**src/rtl/atp_pkg.sv**
```systemverilog
// Shared definitions for the ATP payout path: amount width, denomination table
// and the change-dispenser state encoding.
package atp_pkg;

  localparam int AMTW   = 10;
  localparam int NDENOM = 7;
  localparam int SELW   = 3;

  localparam logic [SELW-1:0] IDX_100     = 3'd0;
  localparam logic [SELW-1:0] IDX_50      = 3'd1;
  localparam logic [SELW-1:0] IDX_20      = 3'd2;
  localparam logic [SELW-1:0] IDX_10      = 3'd3;
  localparam logic [SELW-1:0] IDX_5       = 3'd4;
  localparam logic [SELW-1:0] IDX_2       = 3'd5;
  localparam logic [SELW-1:0] IDX_1       = 3'd6;
  localparam logic [SELW-1:0] IDX_ILLEGAL = 3'd7;

  typedef enum logic [1:0] {
    ST_IDLE   = 2'd0,
    ST_SELECT = 2'd1,
    ST_ISSUE  = 2'd2,
    ST_DONE   = 2'd3
  } atp_state_e;

  // Face value of a denomination index; the illegal index is worth nothing.
  function automatic logic [AMTW-1:0] denom_value(input logic [SELW-1:0] idx);
    case (idx)
      IDX_100: return 10'd100;
      IDX_50:  return 10'd50;
      IDX_20:  return 10'd20;
      IDX_10:  return 10'd10;
      IDX_5:   return 10'd5;
      IDX_2:   return 10'd2;
      IDX_1:   return 10'd1;
      default: return '0;
    endcase
  endfunction

endpackage

```
**src/rtl/atp_denom_select.sv**
```systemverilog
// Greedy picker: the lowest index (largest note) that still fits in the
// remaining amount and has stock on hand.
module atp_denom_select
  import atp_pkg::*;
(
  input  logic [AMTW-1:0]   remaining,
  input  logic [NDENOM-1:0] avail,
  output logic              found,
  output logic [SELW-1:0]   index
);

  always_comb begin
    found = 1'b0;
    index = '0;
    for (int i = 0; i < NDENOM; i++) begin
      if (!found && avail[i] && (denom_value(SELW'(i)) <= remaining)) begin
        found = 1'b1;
        index = SELW'(i);
      end
    end
  end

endmodule

```
**src/rtl/atp_change_dispenser.sv**
```systemverilog
// Returns an excess amount as notes/coins, one per valid/ack transfer, tracking
// per-denomination stock and reporting any amount that could not be paid out.
module atp_change_dispenser
  import atp_pkg::*;
#(
  parameter int STOCKW     = 8,
  parameter int STOCK_INIT = 20
) (
  input  logic              clk,
  input  logic              rst,
  input  logic              start,
  input  logic [AMTW-1:0]   amt,
  input  logic              stop,
  output logic              note_val,
  output logic [SELW-1:0]   note_sel,
  input  logic              note_ack,
  input  logic              refill,
  input  logic [SELW-1:0]   refill_sel,
  input  logic [STOCKW-1:0] refill_cnt,
  output logic              busy,
  output logic              done,
  output logic [AMTW-1:0]   short_amt,
  output logic [1:0]        dbg_state
);

  // Handshake: note_val rises in ISSUE and note_sel stays frozen until a cycle
  // with note_val && note_ack, which is the single transfer of that note.

  atp_state_e        state, state_n;
  logic [AMTW-1:0]   remaining;
  logic [AMTW-1:0]   cur_val;
  logic [STOCKW-1:0] stock [NDENOM];
  logic [NDENOM-1:0] avail;
  logic              pick_found;
  logic [SELW-1:0]   pick_idx;
  logic              xfer;
  logic [STOCKW:0]   refill_sum;
  logic [STOCKW-1:0] refill_new;

  always_comb begin
    for (int i = 0; i < NDENOM; i++) avail[i] = (stock[i] != '0);
  end

  atp_denom_select u_select (
    .remaining (remaining),
    .avail     (avail),
    .found     (pick_found),
    .index     (pick_idx)
  );

  assign cur_val   = denom_value(note_sel);
  assign xfer      = (state == ST_ISSUE) && note_ack;
  assign note_val  = (state == ST_ISSUE);
  assign busy      = (state != ST_IDLE);
  assign done      = (state == ST_DONE);
  assign dbg_state = state;

  // Saturating refill so a large top-up never wraps the counter.
  always_comb begin
    refill_sum = {1'b0, stock[refill_sel]} + {1'b0, refill_cnt};
    refill_new = refill_sum[STOCKW] ? '1 : refill_sum[STOCKW-1:0];
  end

  always_ff @(posedge clk) begin
    if (rst) state <= ST_IDLE;
    else     state <= state_n;
  end

  always_comb begin
    state_n = state;
    case (state)
      ST_IDLE:   if (start) state_n = ST_SELECT;
      ST_SELECT: state_n = (stop || !pick_found) ? ST_DONE : ST_ISSUE;
      ST_ISSUE: begin
        if (xfer)      state_n = stop ? ST_DONE : ST_SELECT;
        else if (stop) state_n = ST_DONE;
      end
      ST_DONE:   state_n = ST_IDLE;
      default:   state_n = ST_IDLE;
    endcase
  end

  always_ff @(posedge clk) begin
    if (rst) begin
      remaining <= '0;
      note_sel  <= '0;
      short_amt <= '0;
      for (int i = 0; i < NDENOM; i++) stock[i] <= STOCKW'(STOCK_INIT);
    end else begin
      case (state)
        ST_IDLE: begin
          if (start) begin
            remaining <= amt;
            short_amt <= '0;
          end
          if (refill && (refill_sel != IDX_ILLEGAL)) stock[refill_sel] <= refill_new;
        end
        ST_SELECT: begin
          // With nothing left to pay, remaining is 0 and so is the shortfall.
          if (stop || !pick_found) short_amt <= remaining;
          else                     note_sel  <= pick_idx;
        end
        ST_ISSUE: begin
          if (xfer) begin
            remaining       <= remaining - cur_val;
            stock[note_sel] <= stock[note_sel] - STOCKW'(1);
            if (stop) short_amt <= remaining - cur_val;
          end else if (stop) begin
            short_amt <= remaining;
          end
        end
        default: ;
      endcase
    end
  end

endmodule

```
**config.mk**
```make
export PLATFORM = asap7
export DESIGN_NAME = atp_change_dispenser
export DESIGN_NICKNAME = d
export VERILOG_FILES = /design/src/rtl/atp_pkg.sv /design/src/rtl/atp_denom_select.sv /design/src/rtl/atp_change_dispenser.sv
export SDC_FILE = /design/constraint.sdc
export NUM_CORES = 1
export LEC_CHECK = 0
export BUFFER_PORTS_ARGS = -buffer_cell BUFx2_ASAP7_75t_R
export CAP_MARGIN = 20
export CORE_ASPECT_RATIO = 1.25
export CORE_UTILIZATION = 27
export CORNER = BC
export DETAILED_ROUTE_END_ITERATION = 10
export PLACE_DENSITY = 0.43
export SLEW_MARGIN = 25
export SYNTH_ARGS = -nofsm -noshare
export SYNTH_HDL_FRONTEND = slang
export SYNTH_HIERARCHICAL = 1
export SYNTH_MINIMUM_KEEP_SIZE = 0
export SYNTH_SLANG_ARGS = --single-unit
export TNS_END_PERCENT = 100
```
**constraint.sdc**
```tcl
# times in ps, capacitances in fF
create_clock -name clk -period 610 [get_ports clk]
set_clock_uncertainty 10 [all_clocks]
set_input_delay 30.5 -clock clk [delete_from_list [all_inputs] [get_ports clk]]
set_output_delay 30.5 -clock clk [all_outputs]
set_load 1 [all_outputs]
```
Word level (Yosys, flattened, before mapping)
Memory sizes are Yosys's and may differ from the RTL's. A register that Yosys moved wholly into a read port is not among the register bits. Index checks and enable logic that the tools add are counted.

Flip-flop bits (word level): 25. Memory bits (writable): 56. Output and inout bits: 18. Word-level logic and storage cells: 120. Memories: 1.

Add/subtract/negate cells: 3. Order comparisons: 7. Equal/unequal tests: 15. Muxes and demuxes: 48. Bitwise gates (word level): 1. Reductions and logical operators: 41.

Memory list: stock (words 7, bits a word 8, rd ports 9, clocked after memory_dff 1, wr ports 7, line atp_change_dispenser.sv:32) `logic [STOCKW-1:0] stock [NDENOM];`.

Operator list (number): 10-bit two-way mux (7); 8-bit nonzero test (7); 7-bit one-hot mux with 7 select lines (1); 10-bit one-hot mux with 3 select lines (1); 8-bit two-way mux (3); 1-bit two-way mux (21); 3-bit two-way mux (7); 10-bit one-hot mux with 2 select lines (1); 8-bit OR reduction (2); 1-bit logical AND (15); 2-bit two-way mux (6); 1-bit by 10-bit <= comparator with 1-bit output, first input constant (1); 2-bit by 10-bit <= comparator with 1-bit output, first input constant (1); 3-bit by 10-bit <= comparator with 1-bit output, first input constant (1); 4-bit by 10-bit <= comparator with 1-bit output, first input constant (1); 5-bit by 10-bit <= comparator with 1-bit output, first input constant (1); 6-bit by 10-bit <= comparator with 1-bit output, first input constant (1); 7-bit by 10-bit <= comparator with 1-bit output, first input constant (1); 10-bit subtractor (1); 8-bit by 8-bit adder with 9-bit output (1); 3-bit equality test, second input constant (3); 2-bit one-hot mux with 4 select lines (1); 8-bit by 1-bit subtractor with 8-bit output, second input constant (1); 1-bit zero test (7); 17 further kinds (23).

Logic depth before layout (Yosys ltp)
Gate-level depths: netlist (run 1). An unclocked memory read counts as a cell.

Word-level depth: 34. Gate-level depth with buffers: 17. Gate-level depth less buffers: 14.

By module
Netlist (run 1), hierarchy kept.

Modules (own cells, without submodules): atp_change_dispenser (times used 1, cells an instance 844, area each 97.496 um^2, sequential area each 26.827 um^2); atp_denom_select (times used 1, cells an instance 39, area each 3.849 um^2, sequential area each 0.000 um^2).

Least setup slack after synthesis (run 1)
Ideal clock, no wire load.

Path kind: input-to-reg. From: in refill_sel[1]. To: mem stock[6][7]. Library setup time: 10.1 ps. Arrival: 355.2 ps. Data required time: 589.9 ps. Slack: 234.7 ps. Stages on the path: 17. Path buffers: 5. Path through: BUFx6f -> BUFx3 -> BUFx3 -> BUFx4f -> NAND2x1 -> OA211x2 -> AOI211x1 -> OR3x1 -> FAx1 -> INVx1 -> FAx1 -> AO21x1 -> MAJx2 -> AO221x1 -> AO32x1 -> BUFx2 -> OA211x2.

RTL lines: start, declared (line atp_change_dispenser.sv:18) `input logic [SELW-1:0] refill_sel,`; end, declared (line atp_change_dispenser.sv:32).

==> results of run 1 <==
[through the flow]
| stage | utilization | hold slack (ps) | power [µW] | area [µm²] |
|---|---|---|---|---|
| after floorplan | - | 29.0 | 585 | 101 |
| after global placement | 0.284 | 31.2 | 628 | 105 |
| after detailed placement | 0.284 | 30.9 | 627 | 105 |
| after CTS | 0.294 | 3.95 | 842 | 108 |
| after global routing | 0.294 | 2.91 | 863 | 108 |
| final | 0.294 | 5.74 | 838 | 108 |
[registers in the layout (all words and copies together) (netlist names), named ones only]
name	count
short_amt	10
remaining	10
dbg_state	2
stock	64
note_sel	3
[power breakdown]
part / switching, µW / internal, µW / total [µW]
clock network: 100 / 118 / 218
registers: 33.3 / 270 / 303
logic: 159 / 157 / 316
[synth_stat cells (2+ instances only)]
cell      instances  area share
OR3x1            58       0.050
OAI21x1          18       0.021
OR5x1             3      0.0035
AO22x1            2      0.0026
INVx1           114       0.049
NAND3x1           3      0.0047
AND5x1           10       0.012
AOI211x1         11       0.019
AO32x1           15       0.017
OA211x2          80       0.092
AND3x1           20       0.017
DFFHQNx1         92        0.26
OR2x2            13       0.011
MAJx2             2      0.0026
BUFx6f            3      0.0043
BUFx3             6      0.0052
OR4x1             5      0.0050
AO221x1          10       0.014
AOI22x1           5      0.0072
XNOR2x2          17       0.027
OA31x2            2      0.0043
XOR2x2            4      0.0063
AND2x2           39       0.034
AND4x1           13       0.013
AO21x1           78       0.067
NAND2x1          99       0.085
OA21x2           60       0.060
OA22x2            3      0.0043
FAx1              4      0.0081
BUFx2            46       0.033
AOI21x1           7      0.0081
NOR2x1           25       0.022
OR3x2             2      0.0020
[logic make-up after synthesis]
| logic type | share of synthesized area |
|---|---|
| adders and majority gates | 0.0106 |
| buffers and inverters | 0.0955 |
| DFF | 0.265 |
| xor gates and xnor gates | 0.0332 |
| and+or+nand+nor | 0.264 |
| AOI/OAI and AO/OA | 0.332 |
[worst max path at each step]
stage | endpoint | depth (start not counted)
after global placement | stock[6][7]$_SDFFE_PP0P_ | 12
final | stock[6][7]$_SDFFE_PP0P_ | 10
after floorplan | stock[6][7]$_SDFFE_PP0P_ | 17
after global routing | short_amt[6]$_SDFFE_PP0P_ | 13
after detailed placement | stock[6][7]$_SDFFE_PP0P_ | 12
after CTS | short_amt[6]$_SDFFE_PP0P_ | 13
[critical path: stages (launching register included)]
cell,delay (ps)
DFFHQNx1,84
BUFx3,50
NAND2x1,10
OA211x2,29
OR3x1,24
AO22x1,32
OR4x1,34
OR2x2,20
XNOR2x2,20
AO32x1,36
OA211x2,27
[per-layer routing]
layer  vias to the layer above  routed length [µm]
M1                        3109                   -
M2                        4659                1220
M3                         341                1620
M4                          27                 149
M5                           0                  31
M6                           0                   0
M7                           -                   0
[area by class of cell]
cell class                      count  share of cell area
Timing Repair Buffer               49              0.0335
Clock buffer                       11              0.0226
Clock inverter                      5             0.00889
Multi-Input combinational cell    620               0.599
Tap cell                          158              0.0425
Sequential cell                    92               0.248
Inverter                          114              0.0460
==> impl_metrics.yaml, run 1 <==
global_routing:
  grt_pass1_wl_um: 4350
  use_m2: 0.177
  grt_max_degree: 56
  top_usage_layer: "M2"
  grtUsageTotal: 0.0792
  grtUsagem4: 0.0149
  grtUsagem3: 0.176
  gr-total-overflow: 0
  grt_pass1_vias: 7068
cts:
  cts_buffers: 9
  clkTransAtPathRegs_ps: 17
  cts_setup_buffers: 0
  cts_root_buffer: "BUFx8"
  cts_buffer_depth: 2
  postCtsHoldBufs: 1
  clock_latency_ps: 46
  cts_tree: "built"
  htreeDepth: 3
  cts.sinks: 92
  cts_resized: 0
run_status:
  status: "completed"
die:
  core_um2: 369
  ios: 45
  initial_utilization: 0.275
  dieArea_um2: 457
  die_x_um: 19.3
  die_h_um: 23.7
  row_count: 79
final_layout:
  mostFrequentLayoutCells: "INVx1, NAND2x1, DFFHQNx1, OA211x2, AO21x1"
  drive_gt1_frac: 0.334
  syn_to_final_growth_pct: 6.86
  antenna_cells: 0
  fillers: 1775
  fin_nets: 917
  multi_input_area_um2: 64.8
  regArea_um2: 26.8
  layout_commonest_cell: "INVx1"
  final_cells: 1049
flow_run:
  cap_violations: 0
worst_setup_path:
  r2r-end: "stock[6][7]$_SDFFE_PP0P_"
  critPathArrivalTime_ps: 425
  crit_required_ps: 637
  cp_max_fo: 33
  startpoint_type: "flip-flop"
  end_kind: "flip-flop"
  regToRegSetupSlack_ps: 212
  setup.worst_path.class: "reg -> reg"
  r2r_cells: 10
routing:
  vias: 8136
  drt-pass1-iter-count: 3
  ant_nets: 0
  drt_iter0_drc: 165
  wl_um: 3020
  drcViolationCount: 0
  wl_per_cell_um: 2.88
  routed_via_density: 7.76
pwr:
  vdd_drop_max_uv: 1320
  p_leak_uw: 0.0714
  power.density_nw_per_um2: 7740
timing:
  fin_crit_sh: 0.653
  period_needed_ps: 398
  fmax_ghz: 2.51
  rsz0062_at_grt: "false"
  worstMarginPinSlew_ps: 201
  finalMaxSlewViolations: 0
  setup_viol: 0
  hold_viol_final: 0
  worst_slack_ps: 212
  setup_tns_ps: 0
  slew_headroom: 0.371
synthesis:
  synth_warnings: 33
  syn_avg_cell_area_um2: 0.115
  synth_nets: 914
  ys.flop_type: "DFFHQNx1"
  syn_area_um2: 101
  synth-seq-cells: 92
  netlist_instances: 883
  yosysSeqAreaShare: 0.265
  synthDistinctLibCells: 47
  async_flop_share: 0
worst_hold_path:
  min_to: "remaining[0]$_SDFFE_PP0P_"
  worstHoldStart: "amt[0]"
  min_delay_path_depth: 4
  hold_class: "in -> reg"
placed_design:
  port_buffers: 44
  place_ws_ps: 190
  dp_hpwl_um: 2230
  dpl.cell_count: 1032
  gp_congestion: 0.588
Power figures use the tool's default switching activity.
==> run 2: changes to the inputs <==
clock period = 402 ps   (was 610 ps; I/O delays follow)
==> run 2 against run 1 <==
  * Setup slack got worse by 160 ps
  * Final area up 1.6%
  * Sequential power grew 49%
  * Die area unchanged
  * Non-clock buffer count increased by 27
  * Sequential share of layout area down 0.40 points
  * Maximum frequency is 13% higher
  * Clock-buffer cell count decreased by 1
  * Worst hold slack worse by 3.1 ps
  * Global-route usage increased by 0.38 points
  * Critical path type unchanged
  * Largest cell class unchanged
  * Largest power group unchanged
==> impl_metrics.yaml, run 2 (synthesis gave the netlist of run 1 again) <==
timing:
  fin_crit_sh: 0.876
  worst_slack_ps: 49.9
  setup_viol: 0
  period_needed_ps: 352
  whs_ps: 2.63
  fmax_ghz: 2.84
  slew_headroom: 0.578
  finalMaxSlewViolations: 0
  hold_viol_final: 0
  worstMarginPinSlew_ps: 135
  setup_tns_ps: 0
  rsz0062_at_grt: "false"
routing:
  drt-pass1-iter-count: 4
  routed_via_density: 7.64
  vias: 8222
  wl_um: 3130
  drcViolationCount: 0
  wl_per_cell_um: 2.90
  ant_nets: 0
  drt_iter0_drc: 242
placed_design:
  port_buffers: 44
  place_ws_ps: 40.7
  dp_hpwl_um: 2330
  gp_congestion: 0.588
  dpl.cell_count: 1051
die:
  dieArea_um2: 457
  die_x_um: 19.3
  core_um2: 369
  row_count: 79
  die_h_um: 23.7
  ios: 45
  initial_utilization: 0.275
global_routing:
  grt_max_degree: 53
  grt_pass1_wl_um: 4530
  grtUsageTotal: 0.0830
  gr-total-overflow: 0
  grt_pass1_vias: 7359
cts:
  clkTransAtPathRegs_ps: 16
  cts_tree: "built"
  cts_buffer_depth: 2
  cts_buffers: 9
  clock_latency_ps: 46
  cts_root_buffer: "BUFx8"
  htreeDepth: 3
  cts.sinks: 92
final_layout:
  drive_gt1_frac: 0.354
  layout_commonest_cell: "INVx1"
  mostFrequentLayoutCells: "INVx1, NAND2x1, DFFHQNx1, OA211x2, AO21x1"
  syn_to_final_growth_pct: 8.60
  biggestRegsByFlops: "stock: 64 flops, remaining: 10 flops, short_amt: 10 flops"
  top_register: "stock"
  fin_nets: 944
  largest_reg_flops: 64
  antenna_cells: 0
  final_cells: 1076
worst_setup_path:
  cp_cell_sequence: "INVx1 -> OR5x1 -> AO21x1 -> OA31x2 -> OR4x1 -> OR3x2 -> INVx1 -> OR3x1 -> OA211x2 -> OAI21x1 -> AO21x1 -> OR3x1 -> NOR2x1 -> AO221x1"
  cpLargestDelayFamily: "simple AND/OR/NAND/NOR gates"
  regToRegSetupSlack_ps: 50
  setup.worst_path.class: "reg -> reg"
  end_kind: "flip-flop"
  critPathArrivalTime_ps: 381
  startpoint_type: "flip-flop"
  crit_required_ps: 431
  cp_max_fo: 5
  cp_slowest_cell: "DFFHQNx1"
  cpPeakStageDelay_ps: 49
  worst-path-buf-inv: 2
worst_hold_path:
  hold_class: "in -> reg"
run_status:
  status: "completed"
flow_run:
  cap_violations: 0
pwr:
  power.density_nw_per_um2: 11400
  fin_total_pwr_uw: 1260
  p_leak_uw: 0.0733
  vdd_drop_max_uv: 2540
==> run 2: worst paths after layout <==
path                                             endpoint  depth (start not counted)                       from
worst min register to register  short_amt[2]$_SDFFE_PP0P_                          1  short_amt[2]$_SDFFE_PP0P_
worst max register to register  short_amt[9]$_SDFFE_PP0P_                         14  remaining[8]$_SDFFE_PP0P_
worst max-delay path            short_amt[9]$_SDFFE_PP0P_                         14  remaining[8]$_SDFFE_PP0P_
worst min-delay path            remaining[7]$_SDFFE_PP0P_                          4                     amt[7]
==> run 2: what timing repair did <==
item                      CTS  global route
resized for setup           0             0
setup buffers               0             0
hold endpoints to repair    7             0
hold buffers                9             0
==> run 2: metrics by stage <==
| step | util | instance area, µm² |
|---|---|---|
| after global placement | 0.289 | 107 |
| after global routing | 0.299 | 110 |
| after detailed placement | 0.289 | 107 |
| final | 0.299 | 110 |
| after floorplan | - | 101 |
| after CTS | 0.299 | 110 |
==> run 2: where the power goes <==
group | total, µW | switching [µW] | leakage [µW] | internal [µW]
Combinational | 501 | 256 | 0.0566 | 245
Clock | 304 | 157 | 0.00235 | 148
Sequential | 452 | 42.4 | 0.0143 | 409
==> run 2: layer usage <==
metal,routed length [µm],global-route usage
M4,157,0.0184
M7,0,0
M3,1680,0.186
M2,1250,0.181
M5,34,0.0137
M6,4,0
==> run 2: worst reg2reg max path, stage by stage (launching register included) <==
cell and delay, ps:
DFFHQNx1 49, INVx1 19, OR5x1 43, AO21x1 21, OA31x2 21, OR4x1 27, OR3x2 25, INVx1 7
OR3x1 13, OA211x2 25, OAI21x1 19, AO21x1 22, OR3x1 22, NOR2x1 7, AO221x1 15
==> run 2: final cells by class <==
| class | count | area (µm²) |
|---|---|---|
| multi-input cells | 620 | 64.8 |
| inverters | 114 | 4.99 |
| flip-flops and latches | 92 | 26.8 |
| repair buffers | 76 | 5.93 |
| clock inverters | 6 | 0.860 |
| well taps | 158 | 4.61 |
| fillers | 1806 | 259 |
| clock buffers | 10 | 2.01 |
==> run 3: changes to the inputs <==
PLACE_DENSITY = 0.48   (was 0.43)
SYNTH_HIERARCHICAL = not set   (was 1)
SYNTH_MINIMUM_KEEP_SIZE = not set   (was 0)
==> run 3 against run 2 <==
  * Synthesized cell count is 3.6% lower
  * Critical path type unchanged
  * Total power grew 0.16%
  * Critical endpoint is now short_amt[8]$_SDFFE_PP0P_
  * Register-to-register slack got worse by 14 ps
  * Final area fell by 2.0%
  * Largest cell class unchanged
  * Synthesized area down 1.4%
  * Die area shrank 1.3%
  * Maximum frequency down 3.8%
  * Cell count is 3.3% lower
  * Via count down 3.9%
==> impl_metrics.yaml, run 3 <==
synthesis:
  synth-seq-cells: 92
  syn_avg_cell_area_um2: 0.117
  synth_top_cell_area_share: 0.269
  syn_area_um2: 99.9
  synth_common_cells: "INVx1, AO21x1, DFFHQNx1"
  async_flop_share: 0
  synthDistinctLibCells: 44
  synth_largest_area_cell: "DFFHQNx1"
  synth_warnings: 1
  synth_area_leaders: "DFFHQNx1, OA21x2, AO21x1, NAND2x1, OA211x2"
  netlist_instances: 851
  synth_nets: 881
  yosysSeqAreaShare: 0.269
  yosysMostFrequentCell: "INVx1"
  ys.flop_type: "DFFHQNx1"
die:
  ios: 45
  die_x_um: 19.2
  core_um2: 366
  dieArea_um2: 451
  initial_utilization: 0.273
  die_h_um: 23.5
  row_count: 79
global_routing:
  grt_pass1_wl_um: 4120
  gr-total-overflow: 0
  grt_max_degree: 48
  grt_pass1_vias: 7043
  grtUsageTotal: 0.0745
pwr:
  p_leak_uw: 0.0723
  vdd_drop_max_uv: 2060
  power.density_nw_per_um2: 11700
timing:
  worstMarginPinSlew_ps: 110
  hold_viol_final: 0
  setup_tns_ps: 0
  worst_slack_ps: 35.9
  fin_crit_sh: 0.911
  finalMaxSlewViolations: 0
  period_needed_ps: 366
  rsz0062_at_grt: "false"
  slew_headroom: 0.658
  fmax_ghz: 2.73
  setup_viol: 0
final_layout:
  biggestRegsByFlops: "stock: 64 flops, remaining: 10 flops, short_amt: 10 flops"
  drive_gt1_frac: 0.377
  top_register: "stock"
  fin_nets: 908
  layout_commonest_cell: "INVx1"
  antenna_cells: 0
  syn_to_final_growth_pct: 8.00
  largest_reg_flops: 64
  mostFrequentLayoutCells: "INVx1, AO21x1, DFFHQNx1, NAND2x1, OA21x2"
  fillers: 1752
worst_setup_path:
  cp_slowest_cell: "DFFHQNx1"
  end_kind: "flip-flop"
  crit_path_frequent_cell: "NAND2x1"
  r2r_start: "note_sel[2]$_SDFFE_PP0P_"
  critPathArrivalTime_ps: 399
  cp_cell_sequence: "INVx1 -> AND2x2 -> NAND2x1 -> FAx1 -> INVx1 -> FAx1 -> OR2x2 -> AO32x1 -> AO32x1 -> AO221x1 -> OA211x2 -> NAND2x1 -> OA22x2 -> NAND2x1 -> OA211x2"
  setup.worst_path.class: "reg -> reg"
  r2r-end: "short_amt[8]$_SDFFE_PP0P_"
  cpLargestDelayFamily: "compound AO/OA/AOI/OAI gates"
  r2r_cells: 15
  cp_max_fo: 6
  worst-path-buf-inv: 2
  crit_required_ps: 435
  startpoint_type: "flip-flop"
  regToRegSetupSlack_ps: 36
  cpPeakStageDelay_ps: 41
cts:
  clock_latency_ps: 45
  cts_tree: "built"
  cts_resized: 0
  postCtsHoldBufs: 8
  cts_setup_buffers: 0
  htreeDepth: 3
  clkTransAtPathRegs_ps: 16
  cts_buffer_depth: 2
  cts_buffers: 9
  cts_root_buffer: "BUFx8"
  cts.sinks: 92
placed_design:
  port_buffers: 44
  place_ws_ps: 33.2
  gp_congestion: 0.590
  dp_hpwl_um: 2170
routing:
  drt-pass1-iter-count: 4
  wl_per_cell_um: 2.70
  routed_via_density: 7.59
  vias: 7898
  wl_um: 2810
  ant_nets: 0
  drt_iter0_drc: 153
  drcViolationCount: 0
worst_hold_path:
  hold_class: "in -> reg"
  min_to: "dbg_state[0]$_SDFFE_PP0P_"
  worstHoldStart: "note_ack"
  min_delay_path_depth: 3
flow_run:
  cap_violations: 0
run_status:
  status: "completed"
==> run 3: logic make-up (layout without fill, tap and decap cells) <==
group	after synthesis	count (layout)	synth area share
simple gates	241	241	0.217
flops	92	92	0.269
buf+inv	152	184	0.0912
fa+ha+maj	9	9	0.0140
compound gates	334	334	0.373
xor+xnor	23	23	0.0369
==> run 3: area by class of cell <==
cell class                 instances  area, µm²  area share
multi-input combinational        607       64.0       0.593
timing repair buffer              72       5.66      0.0524
tap                              158       4.61      0.0427
clock buffer                      11       1.92      0.0178
sequential                        92       26.8       0.249
inverter                          96       4.20      0.0389
clock inverter                     5      0.714     0.00662
==> run 3: how the worst max path moves through the flow <==
| stage | end | cells after the start | slack, ps | from |
|---|---|---|---|---|
| CTS | short_amt[8]$_SDFFE_PP0P_ | 15 | 38 | note_sel[2]$_SDFFE_PP0P_ |
| global route | short_amt[8]$_SDFFE_PP0P_ | 15 | 24 | note_sel[2]$_SDFFE_PP0P_ |
| floorplan | short_amt[8]$_SDFFE_PP0P_ | 16 | 23 | note_sel[2]$_SDFFE_PP0P_ |
| global placement | short_amt[8]$_SDFFE_PP0P_ | 15 | 36 | note_sel[2]$_SDFFE_PP0P_ |
| detailed placement | short_amt[8]$_SDFFE_PP0P_ | 15 | 33 | note_sel[2]$_SDFFE_PP0P_ |
| finish | short_amt[8]$_SDFFE_PP0P_ | 15 | 36 | note_sel[2]$_SDFFE_PP0P_ |
==> run 3: power by group <==
group | switching [µW] | total, µW | internal (µW)
clock network | 144 | 278 | 134
registers | 49.0 | 470 | 421
logic | 255 | 512 | 257
total | 448 | 1260 | 812
==> run 3: metrics by stage <==
stage / instances / total power (µW) / utilization / hold WS, ps / cell area (µm²)
after CTS: 1041 / 1260 / 0.295 / 2.00 / 108
after detailed placement: 1017 / 991 / 0.286 / 36.0 / 105
after floorplan: 851 / 920 / - / 27.1 / 99.9
final: 1041 / 1260 / 0.295 / 4.95 / 108
after global routing: 1041 / 1300 / 0.295 / 3.44 / 108
after global placement: 1017 / 993 / 0.286 / 35.7 / 105
==> run 3: worst register-to-register path: stages (launching register included) <==
cell	delay, ps
DFFHQNx1	41
INVx1	12
AND2x2	19
NAND2x1	11
FAx1	21
INVx1	15
FAx1	24
OR2x2	24
AO32x1	22
AO32x1	26
AO221x1	28
OA211x2	34
NAND2x1	24
OA22x2	25
NAND2x1	6
OA211x2	25
==> run 3: metal layers <==
metal,global-route usage,wire length (µm),vias to the layer above
M1,-,-,3049
M7,0,0,-
M2,0.162,1090,4475
M5,0.0104,23,0
M4,0.0172,181,21
M6,0,0,0
M3,0.168,1510,353
